`src/rtl/bist_pkg.sv`:
```
// Shared types and defaults for the BIST test pattern generator.
// Optional feature macro: TPG_ALLZERO_EN (inserts the all-zero pattern, period 64).
package bist_pkg;

  typedef enum logic [1:0] {
    IDLE = 2'd0,
    LOAD = 2'd1,
    RUN  = 2'd2,
    DONE = 2'd3
  } state_t;

  localparam int unsigned TPG_WIDTH = 6;
  localparam int unsigned IDX_W     = 7;
  localparam logic [TPG_WIDTH-1:0] TPG_SEED = 6'h01;
  localparam logic [TPG_WIDTH-1:0] TPG_TAPS = 6'b110000;

`ifdef TPG_ALLZERO_EN
  localparam int unsigned TPG_N_PATTERNS = 64;
`else
  localparam int unsigned TPG_N_PATTERNS = 63;
`endif

endpackage

```
`src/rtl/bist_tpg_ctrl_if.sv`:
```
// Pattern/strobe bundle between the TPG controller and its consumers.
interface bist_tpg_ctrl_if #(
  parameter int unsigned WIDTH = 6
);
  logic             start;
  logic [WIDTH-1:0] pattern;
  logic             pattern_valid;
  logic [6:0]       pat_idx;
  logic             last;
  logic             misr_clr;
  logic             sig_capture;
  logic             busy;
  logic             done;

  // TPG side: drives patterns and session strobes
  modport master (
    input  start,
    output pattern, pattern_valid, pat_idx, last,
    output misr_clr, sig_capture, busy, done
  );

  // Consumer side: requests sessions, observes patterns
  modport slave (
    output start,
    input  pattern, pattern_valid, pat_idx, last,
    input  misr_clr, sig_capture, busy, done
  );
endinterface

```
`src/rtl/lfsr_core.sv`:
```
// Fibonacci-style shift-left LFSR with optional de Bruijn zero insertion.
// Optional feature macro: TPG_ALLZERO_EN.
module lfsr_core #(
  parameter int unsigned           WIDTH = 6,
  parameter logic [WIDTH-1:0]      TAPS  = 6'b110000
) (
  input  logic             clk,
  input  logic             reset,
  input  logic             load,
  input  logic [WIDTH-1:0] seed,
  input  logic             adv,
  output logic [WIDTH-1:0] q
);

  logic [WIDTH-1:0] r_q;
  logic             w_fb;

  // Feedback bit; zero insertion splices 00 between 10..0 and 00..1
  always_comb begin
    w_fb = ^(r_q & TAPS);
`ifdef TPG_ALLZERO_EN
    w_fb = w_fb ^ (r_q[WIDTH-2:0] == '0);
`endif
  end

  // State register: reset and load both return to the seed
  always_ff @(posedge clk) begin
    if (reset || load) begin
      r_q <= seed;
    end else if (adv) begin
      r_q <= {r_q[WIDTH-2:0], w_fb};
    end
  end

  assign q = r_q;

endmodule

```
`src/rtl/bist_tpg_ctrl.sv`:
```
// BIST session sequencer: clears the compactor, applies N_PATTERNS LFSR
// patterns, then flags the signature capture point.
// Optional feature macro: TPG_ALLZERO_EN (64 patterns including 00).
module bist_tpg_ctrl
  import bist_pkg::*;
#(
  parameter int unsigned      WIDTH      = TPG_WIDTH,
  parameter logic [WIDTH-1:0] SEED       = WIDTH'(TPG_SEED),
  parameter logic [WIDTH-1:0] TAPS       = WIDTH'(TPG_TAPS),
  parameter int unsigned      N_PATTERNS = TPG_N_PATTERNS
) (
  input  logic            clk,
  input  logic            reset,
  bist_tpg_ctrl_if.master tpg
);

  localparam logic [IDX_W-1:0] LAST_IDX = IDX_W'(N_PATTERNS - 1);

  state_t           r_state;
  state_t           w_state_nxt;
  logic [IDX_W-1:0] r_pat_idx;
  logic [IDX_W-1:0] w_pat_idx_nxt;
  logic             w_load;
  logic             w_adv;
  logic [WIDTH-1:0] w_lfsr_q;

  logic r_valid;
  logic r_last;
  logic r_misr_clr;
  logic r_sig_capture;
  logic r_busy;
  logic r_done;

  lfsr_core #(
    .WIDTH (WIDTH),
    .TAPS  (TAPS)
  ) u_lfsr (
    .clk   (clk),
    .reset (reset),
    .load  (w_load),
    .seed  (SEED),
    .adv   (w_adv),
    .q     (w_lfsr_q)
  );

  // Next-state, counter and LFSR control
  always_comb begin
    w_state_nxt   = r_state;
    w_pat_idx_nxt = r_pat_idx;
    w_load        = 1'b0;
    w_adv         = 1'b0;
    case (r_state)
      IDLE: begin
        if (tpg.start) w_state_nxt = LOAD;
      end
      LOAD: begin
        w_load        = 1'b1;
        w_pat_idx_nxt = '0;
        w_state_nxt   = RUN;
      end
      RUN: begin
        if (r_pat_idx == LAST_IDX) begin
          w_state_nxt = DONE;
        end else begin
          w_adv         = 1'b1;
          w_pat_idx_nxt = r_pat_idx + IDX_W'(1);
        end
      end
      DONE: begin
        if (tpg.start) w_state_nxt = LOAD;
      end
      default: w_state_nxt = IDLE;
    endcase
  end

  // State, counter and registered strobes decoded from the next state
  always_ff @(posedge clk) begin
    if (reset) begin
      r_state       <= IDLE;
      r_pat_idx     <= '0;
      r_valid       <= 1'b0;
      r_last        <= 1'b0;
      r_misr_clr    <= 1'b0;
      r_sig_capture <= 1'b0;
      r_busy        <= 1'b0;
      r_done        <= 1'b0;
    end else begin
      r_state       <= w_state_nxt;
      r_pat_idx     <= w_pat_idx_nxt;
      r_valid       <= (w_state_nxt == RUN);
      r_last        <= (w_state_nxt == RUN) && (w_pat_idx_nxt == LAST_IDX);
      r_misr_clr    <= (w_state_nxt == LOAD);
      r_sig_capture <= (w_state_nxt == DONE) && (r_state != DONE);
      r_busy        <= (w_state_nxt == LOAD) || (w_state_nxt == RUN);
      r_done        <= (w_state_nxt == DONE);
    end
  end

  assign tpg.pattern       = w_lfsr_q;
  assign tpg.pattern_valid = r_valid;
  assign tpg.pat_idx       = r_pat_idx;
  assign tpg.last          = r_last;
  assign tpg.misr_clr      = r_misr_clr;
  assign tpg.sig_capture   = r_sig_capture;
  assign tpg.busy          = r_busy;
  assign tpg.done          = r_done;

endmodule

```
`src/flat_wrapper.sv`:
```
// flat-port wrapper written by rule: the top's interface ports become plain ports
module bist_tpg_ctrl_flat import bist_pkg::*;
#(
  parameter int unsigned      WIDTH      = TPG_WIDTH,
  parameter logic [WIDTH-1:0] SEED       = WIDTH'(TPG_SEED),
  parameter logic [WIDTH-1:0] TAPS       = WIDTH'(TPG_TAPS),
  parameter int unsigned      N_PATTERNS = TPG_N_PATTERNS
)
  (clk, reset, tpg_start, tpg_pattern, tpg_pattern_valid, tpg_pat_idx, tpg_last, tpg_misr_clr, tpg_sig_capture, tpg_busy, tpg_done);
  bist_tpg_ctrl_if #(.WIDTH(WIDTH)) tpg_i ();
  input  logic clk;
  input  logic reset;
  input wire logic [$bits(tpg_i.start)-1:0] tpg_start;
  output wire logic [$bits(tpg_i.pattern)-1:0] tpg_pattern;
  output wire logic [$bits(tpg_i.pattern_valid)-1:0] tpg_pattern_valid;
  output wire logic [$bits(tpg_i.pat_idx)-1:0] tpg_pat_idx;
  output wire logic [$bits(tpg_i.last)-1:0] tpg_last;
  output wire logic [$bits(tpg_i.misr_clr)-1:0] tpg_misr_clr;
  output wire logic [$bits(tpg_i.sig_capture)-1:0] tpg_sig_capture;
  output wire logic [$bits(tpg_i.busy)-1:0] tpg_busy;
  output wire logic [$bits(tpg_i.done)-1:0] tpg_done;
  assign tpg_i.start = tpg_start;
  assign tpg_pattern = tpg_i.pattern;
  assign tpg_pattern_valid = tpg_i.pattern_valid;
  assign tpg_pat_idx = tpg_i.pat_idx;
  assign tpg_last = tpg_i.last;
  assign tpg_misr_clr = tpg_i.misr_clr;
  assign tpg_sig_capture = tpg_i.sig_capture;
  assign tpg_busy = tpg_i.busy;
  assign tpg_done = tpg_i.done;
  bist_tpg_ctrl #(.WIDTH(WIDTH), .SEED(SEED), .TAPS(TAPS), .N_PATTERNS(N_PATTERNS)) u_core (.clk(clk), .reset(reset), .tpg(tpg_i));
endmodule
```
`config.mk`:
```
export PLATFORM = asap7
export DESIGN_NAME = bist_tpg_ctrl_flat
export DESIGN_NICKNAME = d
export VERILOG_FILES = /design/src/rtl/bist_pkg.sv /design/src/rtl/bist_tpg_ctrl_if.sv /design/src/rtl/lfsr_core.sv /design/src/rtl/bist_tpg_ctrl.sv /design/src/flat_wrapper.sv
export SDC_FILE = /design/constraint.sdc
export NUM_CORES = 1
export LEC_CHECK = 0
export BUFFER_PORTS_ARGS = -buffer_cell BUFx2_ASAP7_75t_R
export CORE_MARGIN = 1
export CORE_UTILIZATION = 50
export CORNER = TC
export CTS_CLUSTER_SIZE = 8
export DETAILED_ROUTE_END_ITERATION = 6
export PLACE_DENSITY = 0.74
export SLEW_MARGIN = 15
export SYNTH_ARGS = -nofsm -noshare
export SYNTH_HDL_FRONTEND = slang
export SYNTH_SLANG_ARGS = --single-unit
```
`constraint.sdc`:
```
# times in ps, capacitances in fF
create_clock -name clk -period 339 [get_ports clk]
set_input_delay 0 -clock clk [delete_from_list [all_inputs] [get_ports clk]]
set_output_delay 0 -clock clk [all_outputs]
set_load 2 [all_outputs]
```
* Yosys cells after proc, flatten, opt, wreduce, memory -nomap -nowiden
Cells that the tools add are included.
Widths: inputs -> output; s select.
** Word-level totals
- Register bits :: 21
** Cells by class
- $add $sub $neg :: 1
- Eq/ne operators :: 9
- Multiplexer cells :: 8
- Reductions and logical operators :: 7
** Operators by type and width (number)
- $eq 7x6->1 const B :: 2
- $pmux 7 s2 :: 1
- $eq 2x2->1 const B :: 4
- $add 7x1->7 const B :: 1
- $mux 7 :: 1
- $pmux 2 s3 :: 1
- $reduce_xor 6->1 :: 1
- $eq 2x1->1 const B :: 2
- $mux 2 :: 2
- $mux 1 :: 3
- $logic_and 1x1->1 :: 2
- $logic_not 2->1 :: 1
- $logic_or 1x1->1 :: 2
- $ne 2x2->1 const B :: 1
- $reduce_or 2->1 :: 1

* Depth between registers and ports, before layout
Gate-level depths: netlist of the first run.
- Depth after elaboration :: 5
- Depth in mapped cells :: 7

* Cells and area by module
A second synthesis of the first run with hierarchy kept.
** Unflattened totals
- Cells, all modules :: 136
- Area, all modules :: 16.971 µm²
** By module, submodules not included
- bist_tpg_ctrl :: times used 1, cells an instance 102, area each 12.655 µm², seq. area each 4.374 µm²
- lfsr_core :: times used 1, cells an instance 34, area each 4.316 µm², seq. area each 1.750 µm²

* Least setup slack after synthesis of the first run
Ideal clock, no wire load.
- Path type :: register to register
- Start point :: register u_core.r_pat_idx[4], in the netlist u_core.tpg.pat_idx[4]
- End point :: register u_core.r_busy, in the netlist u_core.tpg.busy
- Setup time :: 15.6 ps
- Arrival :: 269.8 ps
- Required time :: 323.4 ps
- Path slack :: 53.6 ps
- Stages on the path, launching flop included :: 7
- Clock period less this slack :: 285.4 ps
- Cells stage by stage :: DFFHQNx1 OR4x1 OR4x1 BUFx6f AO21x2 XOR2x2 AND2x4
** On the way
- Word-level cells in the longest chain between the ends :: 5
- Elaborated cells between the ends (all ways) :: 6
- Those cells by class :: eq/ne: 3; mux: 2; reduce/logical: 1
** RTL lines
- start, declared :: RTL line bist_tpg_ctrl.sv:21 : logic [IDX_W-1:0] r_pat_idx;
- start signal, assigned :: RTL line bist_tpg_ctrl.sv:89 : r_pat_idx <= w_pat_idx_nxt;
- $eq 7x6->1 * :: RTL line bist_tpg_ctrl.sv:62 : if (r_pat_idx == LAST_IDX) begin
- $mux 2 * :: RTL line bist_tpg_ctrl.sv:62
- $pmux 2 s3 * :: RTL line bist_tpg_ctrl.sv:52 : case (r_state)
- $eq 2x1->1 or $eq 2x2->1 (tied branches) :: RTL line bist_tpg_ctrl.sv:94 : r_busy <= (w_state_nxt == LOAD) || (w_state_nxt == RUN);
- $logic_or 1x1->1 * :: RTL line bist_tpg_ctrl.sv:94
- end signal, assigned :: RTL line bist_tpg_ctrl.sv:94
- end, declared :: RTL line bist_tpg_ctrl.sv:31 : logic r_busy;
Mark *: on every way between the ends. The rest lies on a longest branch, timed or not.
A chain may end at the register's enable or synchronous reset.

* Final worst setup path of the first run
- Start point :: register u_core.r_pat_idx[0], in the netlist u_core.tpg.pat_idx[0]
- End point :: register u_core.r_last, in the netlist u_core.tpg.last
** On the way
- Word-level cells in the longest chain between the ends :: 5
- Elaborated cells between the ends (all ways) :: 9
- Those cells by class :: add/sub: 1; eq/ne: 3; mux: 4; reduce/logical: 1
** RTL lines
- $add 7x1->7 or $eq 7x6->1 (tied branches) :: RTL line bist_tpg_ctrl.sv:66, bist_tpg_ctrl.sv:62
- $mux 7 or $mux 2 (tied branches) :: RTL line bist_tpg_ctrl.sv:62
- $pmux 7 s2 or $pmux 2 s3 (tied branches) :: RTL line bist_tpg_ctrl.sv:52
- $eq 7x6->1 or $eq 2x2->1 (tied branches) :: RTL line bist_tpg_ctrl.sv:91 : r_last <= (w_state_nxt == RUN) && (w_pat_idx_nxt == LAST_IDX);
- $logic_and 1x1->1 * :: RTL line bist_tpg_ctrl.sv:91
- end signal, assigned :: RTL line bist_tpg_ctrl.sv:91
- end, declared :: RTL line bist_tpg_ctrl.sv:28 : logic r_last;
Marks and branches as above.

==> results.json, run 1 <==
{
  "path_depth": 5,
  "leakage_nw": 17.5,
  "drt-initial-drc-count": 12,
  "fmax_ghz": 3.54,
  "async_flop_share": 0,
  "fp.dieArea_sq_um": 59.7,
  "routabilityCongestion": 0.503,
  "drc_errors": 0,
  "final_antenna_net_count": 0,
  "cp_slowest_cell": "DFFHQNx1",
  "syn_nets": 137,
  "yosys_warnings": 1,
  "p_per_area_nw_per_um2": 8690,
  "synth_area_per_cell_sq_um": 0.122,
  "cts_tree": "built",
  "worst_setup_path_end_kind": "register",
  "drive_gt1_frac": 0.329,
  "syn_inst": 134,
  "die_y_um": 7.73,
  "num_vias": 1219,
  "rr_startpoint": "u_core.tpg.pat_idx[0]",
  "clkSinkCount": 21,
  "routed_via_density": 6.16,
  "finalPower_w": 0.000168,
  "r2r-end": "u_core.tpg.last",
  "post-route-util": 0.633,
  "ir_worst_vdd_v": 0.00602,
  "clkTransAtPathRegs_ps": 39,
  "r2r_setup_slack_ps": 57,
  "routedWlPerCell_um": 1.41,
  "yosysSeqAreaShare": 0.374,
  "slew_violations": 0,
  "whs_ps": 1.69,
  "row_count": 20,
  "postCtsSetupBuffers": 0,
  "design_area_sq_um": 19.4,
  "path_buf_inv": 0,
  "critPathMaxStageDelay_ps": 86,
  "ioPinCount": 22,
  "cts_buffer_depth": 2,
  "worstSetupStartpoint": "u_core.tpg.pat_idx[0]",
  "synth_comb_area_leader": "simple AND/OR/NAND/NOR gates",
  "diodes": 0,
  "setup_viol": 0,
  "dp_hpwl_um": 211,
  "drt_pass1_iterations": 4,
  "ys_types": 28,
  "cpMostUsedCell": "OR4x1",
  "path_class": "register to register",
  "synth_area_leaders": "DFFHQNx1 (37%), INVx1 (6.4%), AND2x2 (5.3%)",
  "fin_crit_sh": 0.832,
  "synth_top_area_frac": 0.374,
  "synth_compound_gate_area_share": 0.198,
  "dieWidth_um": 7.73,
  "cp.required_ps": 375,
  "synth_seq_cells": 21,
  "grt-ovfl-total": 0,
  "run_status": "complete, no violations",
  "cp.arrival_ps": 318,
  "synth_area_leader_cell": "DFFHQNx1",
  "start_util": 0.535,
  "nNetsFinal": 162,
  "grt_pass1_vias": 1134,
  "synth.cell_area_sq_um": 16.4,
  "max_slew_margin": 0.619,
  "clock_latency_ps": 48,
  "placed_area_sq_um": 18.7,
  "hold_viol": 0,
  "grt_setup_unrepaired": "no",
  "yosys-top-cells-count": "INVx1 (24), DFFHQNx1 (21), AND2x2 (10), AND3x1 (10)",
  "synth_fa_ha_area_frac": 0,
  "ff2ff_path_depth": 5,
  "routed_wl_um": 280,
  "core_sq_um": 30.6,
  "drv_cap": 0,
  "synth_xor_xnor_area_share": 0.0294,
  "worstMarginPinSlew_ps": 122,
  "endpoint": "u_core.tpg.last",
  "tns_ps": 0,
  "track_usage": 0.0605,
  "crit_family": "simple AND/OR/NAND/NOR gates",
  "worst-path-max-fanout": 9,
  "htreeDepth": 1,
  "cts_made_buffers": 3,
  "ctsRootBufferMaster": "BUFx2",
  "cts_hold_buf": 3,
  "min_path_type": "input port to register",
  "grt_max_degree": 17,
  "grt_first_pass_wirelength_um": 472,
  "synth-simple-area-share": 0.290,
  "path_cells": "OR4x1, OR4x1, OAI21x1, AO32x1, AND5x1",
  "cts_resized": 0,
  "min_period_ps": 282,
  "synth_top_flop_cell": "DFFHQNx1",
  "io_buffers": 21,
  "skew_ps": 3.79,
  "start_kind": "register",
  "yosysMostFrequentCell": "INVx1",
  "synthToLayoutAreaGrowth_pct": 18.3
}
-- routing by layer --
| metal | GRT usage | vias to the layer above | wire length, um |
|---|---|---|---|
| M1 | - | 501 | - |
| M2 | 0.139 | 616 | 110 |
| M3 | 0.114 | 85 | 128 |
| M4 | 0.0203 | 17 | 29 |
| M5 | 0.0236 | 0 | 11 |
| M6 | 0 | 0 | 0 |
| M7 | 0 | - | 0 |
-- flip-flops by register name, indices dropped and copies added, names as in the netlist --
name / count
u_core.tpg.last: 1
u_core.r_state: 2
u_core.tpg.sig_capture: 1
u_core.tpg.pat_idx: 7
u_core.tpg.busy: 1
u_core.tpg.misr_clr: 1
u_core.tpg.done: 1
u_core.u_lfsr.q: 6
u_core.tpg.pattern_valid: 1
-- cell usage in the layout, fill, tap and decap left out --
cell | Yosys | routed
AO22x1 | 1 | 1
AND2x2 | 10 | 10
AO21x1 | 7 | 7
BUFx10 | 0 | 1
BUFx2 | 5 | 27
OAI21x1 | 4 | 4
INVx1 | 24 | 24
AND5x1 | 2 | 2
DFFHQNx1 | 21 | 21
NOR2x2 | 1 | 1
NOR2x1 | 3 | 3
AO32x1 | 5 | 5
NOR3x1 | 1 | 1
OA211x2 | 2 | 2
AOI21x1 | 2 | 2
AND2x4 | 1 | 1
INVx2 | 1 | 1
AND3x1 | 10 | 10
XOR2x2 | 1 | 1
OR5x1 | 1 | 1
NAND2x1 | 7 | 7
OR3x1 | 6 | 6
AOI211x1 | 5 | 5
OR2x2 | 1 | 1
BUFx3 | 2 | 4
OR4x1 | 7 | 7
XNOR2x2 | 2 | 2
AO21x2 | 1 | 1
-- kinds of logic after synthesis --
group,count (synthesis)
xor gates and xnor gates,3
buffers and inverters,33
DFF,21
and+or+nand+nor,50
AOI/OAI and AO/OA,27
-- worst min path at each step --
stage,startpoint,end,cells past startpoint
2_1_floorplan,reset,u_core.tpg.pat_idx[0],2
3_3_place_gp,reset,u_core.tpg.pat_idx[0],2
3_5_place_dp,reset,u_core.tpg.pat_idx[0],2
4_1_cts,reset,u_core.tpg.pat_idx[0],4
5_1_grt,reset,u_core.tpg.pat_idx[0],4
6_report,reset,u_core.tpg.pat_idx[0],4
-- metrics by stage --
stage,instances,setup slack (ps)
floorplan,134,53.6
global placement,191,66.4
detailed placement,191,62.6
CTS,198,59.1
global route,198,50.8
finish,198,56.9
-- layout make-up --
| cell class | instances | area [sq um] |
|---|---|---|
| fillers | 178 | 11.2 |
| multi-input cells | 80 | 8.47 |
| flip-flops and latches | 21 | 6.12 |
| repair buffers | 28 | 2.10 |
| well taps | 40 | 1.17 |
| inverters | 25 | 1.11 |
| clock buffers | 4 | 0.423 |
-- worst reg2reg max path, stage delays in order, from the launching register on --
cell      delay (ps)
DFFHQNx1          86
OR4x1             56
OR4x1             45
OAI21x1           10
AO32x1            31
AND5x1            42
-- power by group --
part	leakage, nW	total (W)	internal [W]	switching [W]
sequential	4.65	0.0000864	0.0000804	0.00000603
combinational	12.4	0.0000364	0.0000166	0.0000198
clock	0.512	0.0000456	0.0000215	0.0000241
total	17.5	0.000168	0.000118	0.0000499
Power figures use the tool's default switching activity.
==> run 2: changes to the inputs <==
- clock period: 339 -> 270 ps (I/O delays scaled with it)
==> results.json, run 2 (same netlist as run 1, synthesis figures left out) <==
{
  "dieWidth_um": 7.73,
  "placed_area_sq_um": 19.5,
  "io_buffers": 21,
  "path_buf_inv": 1,
  "final_common_cell": "BUFx2",
  "skew_ps": 3.67,
  "p_per_area_nw_per_um2": 10600,
  "grt-ovfl-total": 0,
  "routedWlPerCell_um": 1.52,
  "clkTransAtPathRegs_ps": 37,
  "start_util": 0.535,
  "cts_buffer_depth": 2,
  "routed_via_density": 6.20,
  "hold_viol": 0,
  "path_cells": "BUFx3, NOR2x1, AND5x1, OR3x1, OA211x2, AND5x1",
  "ioPinCount": 22,
  "min_period_ps": 262,
  "slew_violations": 0,
  "path_class": "register to register",
  "tns_ps": 0,
  "cpMostUsedCell": "AND5x1",
  "ir_worst_vdd_v": 0.00610,
  "cp.required_ps": 306,
  "grt_first_pass_wirelength_um": 526,
  "fmax_ghz": 3.81,
  "diodes": 0,
  "drive_gt1_frac": 0.369,
  "cp.arrival_ps": 298,
  "drt_pass1_iterations": 2,
  "nNetsFinal": 172,
  "worstMarginPinSlew_ps": 72.9,
  "run_status": "complete, no violations",
  "grt_pass1_vias": 1229,
  "grt_max_degree": 13,
  "drv_cap": 0,
  "fin_crit_sh": 0.971,
  "max_slew_margin": 0.772,
  "drt-initial-drc-count": 21,
  "drc_errors": 0,
  "routed_wl_um": 317,
  "routabilityCongestion": 0.503,
  "largest_reg_flops": 7,
  "clkSinkCount": 21,
  "leakage_nw": 19.5,
  "track_usage": 0.0678,
  "min_path_type": "input port to register",
  "clock_latency_ps": 48,
  "design_area_sq_um": 20.3,
  "fin_ws_ps": 7.74,
  "htreeDepth": 1,
  "core_sq_um": 30.6,
  "dp_hpwl_um": 235,
  "layout_common_cells": "BUFx2 (27), INVx1 (24), DFFHQNx1 (21)",
  "critPathMaxStageDelay_ps": 70,
  "die_y_um": 7.73,
  "setup_viol": 0,
  "worst_setup_path_end_kind": "register",
  "cp_slowest_cell": "DFFHQNx1",
  "fp.dieArea_sq_um": 59.7,
  "pre_cts_slack_ps": 9.34,
  "cts_tree": "built",
  "r2r_setup_slack_ps": 8,
  "ctsRootBufferMaster": "BUFx2",
  "row_count": 20,
  "start_kind": "register",
  "num_vias": 1290,
  "final_antenna_net_count": 0,
  "cts_made_buffers": 3,
  "synthToLayoutAreaGrowth_pct": 24.0,
  "worst-path-max-fanout": 4,
  "crit_family": "simple AND/OR/NAND/NOR gates",
  "grt_setup_unrepaired": "no"
}
-- run 2: path summary, 6_finish.rpt --
| kind | end | startpoint | depth (start not counted) |
|---|---|---|---|
| setup / recovery | u_core.tpg.last | u_core.tpg.pat_idx[0] | 6 |
| hold / removal | u_core.tpg.pat_idx[0] | reset | 4 |
| setup reg to reg | u_core.tpg.last | u_core.tpg.pat_idx[0] | 6 |
| hold reg to reg | u_core.u_lfsr.q[3] | u_core.u_lfsr.q[3] | 1 |
-- run 2: area by class of cell --
| class | count | area (sq um) |
|---|---|---|
| sequential | 21 | 6.12 |
| tap | 40 | 1.17 |
| timing repair buffer | 38 | 3.03 |
| fill | 197 | 10.3 |
| clock buffer | 4 | 0.423 |
| inverter | 25 | 1.11 |
| multi-input combinational | 80 | 8.47 |
-- run 2: worst register-to-register path, stage by stage, from the launching register on --
cell      delay, ps
DFFHQNx1         70
BUFx3            29
NOR2x1           18
AND5x1           44
OR3x1            20
OA211x2          27
AND5x1           41
-- run 2: layer usage --
layer | vias up | global-route usage | routed length, um
M1 | 521 | - | -
M2 | 686 | 0.146 | 121
M3 | 66 | 0.137 | 160
M4 | 17 | 0.0203 | 23
M5 | 0 | 0.0286 | 12
M6 | 0 | 0 | 0
M7 | - | 0 | 0
-- run 2: report_power, final --
group	internal [W]	total (W)	leakage [nW]	switching (W)
logic	0.0000240	0.0000527	14.4	0.0000287
registers	0.000101	0.000106	4.65	0.00000511
clock network	0.0000270	0.0000561	0.512	0.0000292
-- run 2: repair_timing --
item                       CTS  global route
resized for setup            0             0
setup buffers                0             2
hold buffers                 3             0
hold endpoints to repair     7             0
setup endpoints to repair    0             1
-- run 2: metrics by stage --
step,hold WS (ps),util,cells,power [W]
4_1_cts,0.723,0.658,206,0.000215
6_report,1.64,0.664,208,0.000215
2_1_floorplan,24.2,-,134,0.000149
3_5_place_dp,26.8,0.637,199,0.000161
3_3_place_gp,26.6,0.637,199,0.000160
5_1_grt,0.541,0.664,208,0.000221
==> run 3: changes to the inputs <==
- PLACE_DENSITY: 0.74 -> 0.73
- SYNTH_HIERARCHICAL: not set -> 1
- SYNTH_MINIMUM_KEEP_SIZE: not set -> 0
==> results.json, run 3 <==
{
  "run_status": "complete, no violations",
  "drv_cap": 0,
  "internal_power_w": 0.000158,
  "largest_reg_flops": 7,
  "switching_power_w": 0.0000659,
  "start_util": 0.518,
  "synth_seq_cells": 21,
  "drive_gt1_frac": 0.452,
  "drc_errors": 0,
  "cp.required_ps": 308,
  "synth_area_per_cell_sq_um": 0.125,
  "io_buffers": 21,
  "postCtsSetupBuffers": 0,
  "skew_ps": 4.41,
  "ff2ff_path_depth": 7,
  "sw_frac_of_total": 0.295,
  "yosysSeqAreaShare": 0.361,
  "track_usage": 0.0675,
  "routedWlPerCell_um": 1.41,
  "worstMarginPinSlew_ps": 78.3,
  "nNetsFinal": 181,
  "drt-initial-drc-count": 30,
  "pre_cts_slack_ps": 6.77,
  "synth_area_leader_cell": "DFFHQNx1",
  "die_y_um": 7.83,
  "fin_ws_ps": 6.44,
  "clkTransAtPathRegs_ps": 38,
  "min_period_ps": 264,
  "path_class": "register to register",
  "yosysMostFrequentCell": "INVx1",
  "combPwrFrac": 0.269,
  "cp.arrival_ps": 301,
  "cts_resized": 0,
  "ir_worst_vdd_v": 0.00783,
  "routed_wl_um": 309,
  "cts_made_buffers": 3,
  "fmax_ghz": 3.79,
  "core_sq_um": 32.8,
  "hold_viol": 0,
  "path_cells": "OR4x1, OR3x2, NAND2x2, INVx4, NAND2x1, OA211x2, AO21x1",
  "synth.cell_area_sq_um": 17.0,
  "yosys_warnings": 34,
  "layout_common_cells": "BUFx2 (29), INVx1 (23), DFFHQNx1 (21)",
  "cts_tree": "built",
  "ys_types": 34,
  "routabilityCongestion": 0.473,
  "cp_slowest_cell": "DFFHQNx1",
  "synth_top_area_frac": 0.361,
  "syn_inst": 136,
  "grt_pass1_vias": 1261,
  "htreeDepth": 1,
  "dp_hpwl_um": 239,
  "dieWidth_um": 7.83,
  "clkSinkCount": 21,
  "ioPinCount": 22,
  "slew_violations": 0,
  "yosys-top-cells-count": "INVx1 (23), DFFHQNx1 (21), NAND2x1 (13)",
  "cts_buffer_depth": 2,
  "tns_ps": 0,
  "critPathMaxStageDelay_ps": 66,
  "synthToLayoutAreaGrowth_pct": 23.2,
  "setup_viol": 0,
  "max_slew_margin": 0.755,
  "fin_crit_sh": 0.976,
  "leakage_nw": 20.0,
  "grt_max_degree": 15,
  "grt-ovfl-total": 0,
  "worst-path-max-fanout": 7,
  "r2r-end": "u_core/u_lfsr/q[2]",
  "start_kind": "register",
  "async_flop_share": 0,
  "design_area_sq_um": 20.9,
  "num_vias": 1284,
  "seqPwrFrac": 0.482,
  "grt_first_pass_wirelength_um": 522,
  "endpoint": "u_core/u_lfsr/q[2]",
  "placed_area_sq_um": 20.1,
  "ctsRootBufferMaster": "BUFx2",
  "routed_via_density": 5.86,
  "row_count": 21,
  "diodes": 0,
  "clock_latency_ps": 48,
  "rr_startpoint": "u_core/tpg.pat_idx[3]",
  "finalPower_w": 0.000224,
  "final_antenna_net_count": 0,
  "drt_pass1_iterations": 2,
  "worst_setup_path_end_kind": "register",
  "r2r_setup_slack_ps": 6,
  "synth_area_leaders": "DFFHQNx1 (36%), NAND2x1 (6.7%), INVx1 (5.9%)",
  "worstSetupStartpoint": "u_core/tpg.pat_idx[3]",
  "grt_setup_unrepaired": "yes",
  "fp.dieArea_sq_um": 61.2,
  "synth_top_flop_cell": "DFFHQNx1",
  "min_path_type": "input port to register",
  "p_per_area_nw_per_um2": 10700,
  "final_common_cell": "BUFx2",
  "clkPwrFrac": 0.249
}
## run 3: cell families after synthesis
family	synth area share
AO/OA/AOI/OAI	0.194
other	0.00515
flip-flops	0.361
buffers and inverters	0.128
AND/OR/NAND/NOR	0.293
XOR/XNOR	0.0189
## run 3: worst min-delay path by stage
| stage | slack (ps) | from | endpoint | depth (start not counted) |
|---|---|---|---|---|
| after floorplan | 5 | tpg_start | u_core/tpg.misr_clr | 1 |
| after global placement | 27 | tpg_start | u_core/tpg.misr_clr | 2 |
| after detailed placement | 27 | tpg_start | u_core/tpg.misr_clr | 2 |
| after CTS | 0.5 | tpg_start | u_core/r_state[0] | 4 |
| after global routing | 2 | reset | u_core/tpg.sig_capture | 5 |
| final | 2 | reset | u_core/tpg.sig_capture | 5 |
## run 3: timing repair
item	4_1_cts	5_1_grt
hold buffers	4	1
endpoints found under the hold margin	6	1
endpoints found under the setup margin	0	5
## run 3: power groups by stage
stage / sequential [W] / clock [W] / combinational, W
2_1_floorplan: 0.000111 / 0 / 0.0000487
3_3_place_gp: 0.000112 / 0 / 0.0000578
3_5_place_dp: 0.000112 / 0 / 0.0000586
4_1_cts: 0.000108 / 0.0000563 / 0.0000598
5_1_grt: 0.000108 / 0.0000597 / 0.0000632
6_report: 0.000108 / 0.0000556 / 0.0000602
## run 3: routing by layer
| metal | global-route usage | wire length [um] | up-vias |
|---|---|---|---|
| M6 | 0 | 0 | 0 |
| M3 | 0.137 | 147 | 71 |
| M4 | 0.0181 | 26 | 17 |
| M7 | 0 | 0 | - |
| M2 | 0.145 | 119 | 666 |
| M5 | 0.0310 | 15 | 0 |
| M1 | - | - | 530 |
## run 3: critical path, delay by kind of cell, from the launching register on
kind | cells | cell delay [ps]
and+or+nand+nor | 4 | 128
DFF | 1 | 66
buffers and inverters | 1 | 16
AOI/OAI and AO/OA | 2 | 42
## run 3: per-stage QoR
stage / hold WS [ps] / std cells / utilization
after floorplan: 5.28 / 140 / -
after global placement: 27.1 / 209 / 0.612
after detailed placement: 27.3 / 209 / 0.612
after CTS: 0.504 / 217 / 0.634
after global routing: 1.71 / 219 / 0.638
final: 1.85 / 219 / 0.638
## run 3: area by class of cell
cell class,count,area (sq um)
repair buffers,39,3.03
inverters,25,1.20
multi-input cells,81,8.59
tie cells,6,0.262
clock buffers,4,0.423
repair inverters,1,0.0583
flip-flops and latches,21,6.12
fillers,176,11.9
well taps,42,1.22
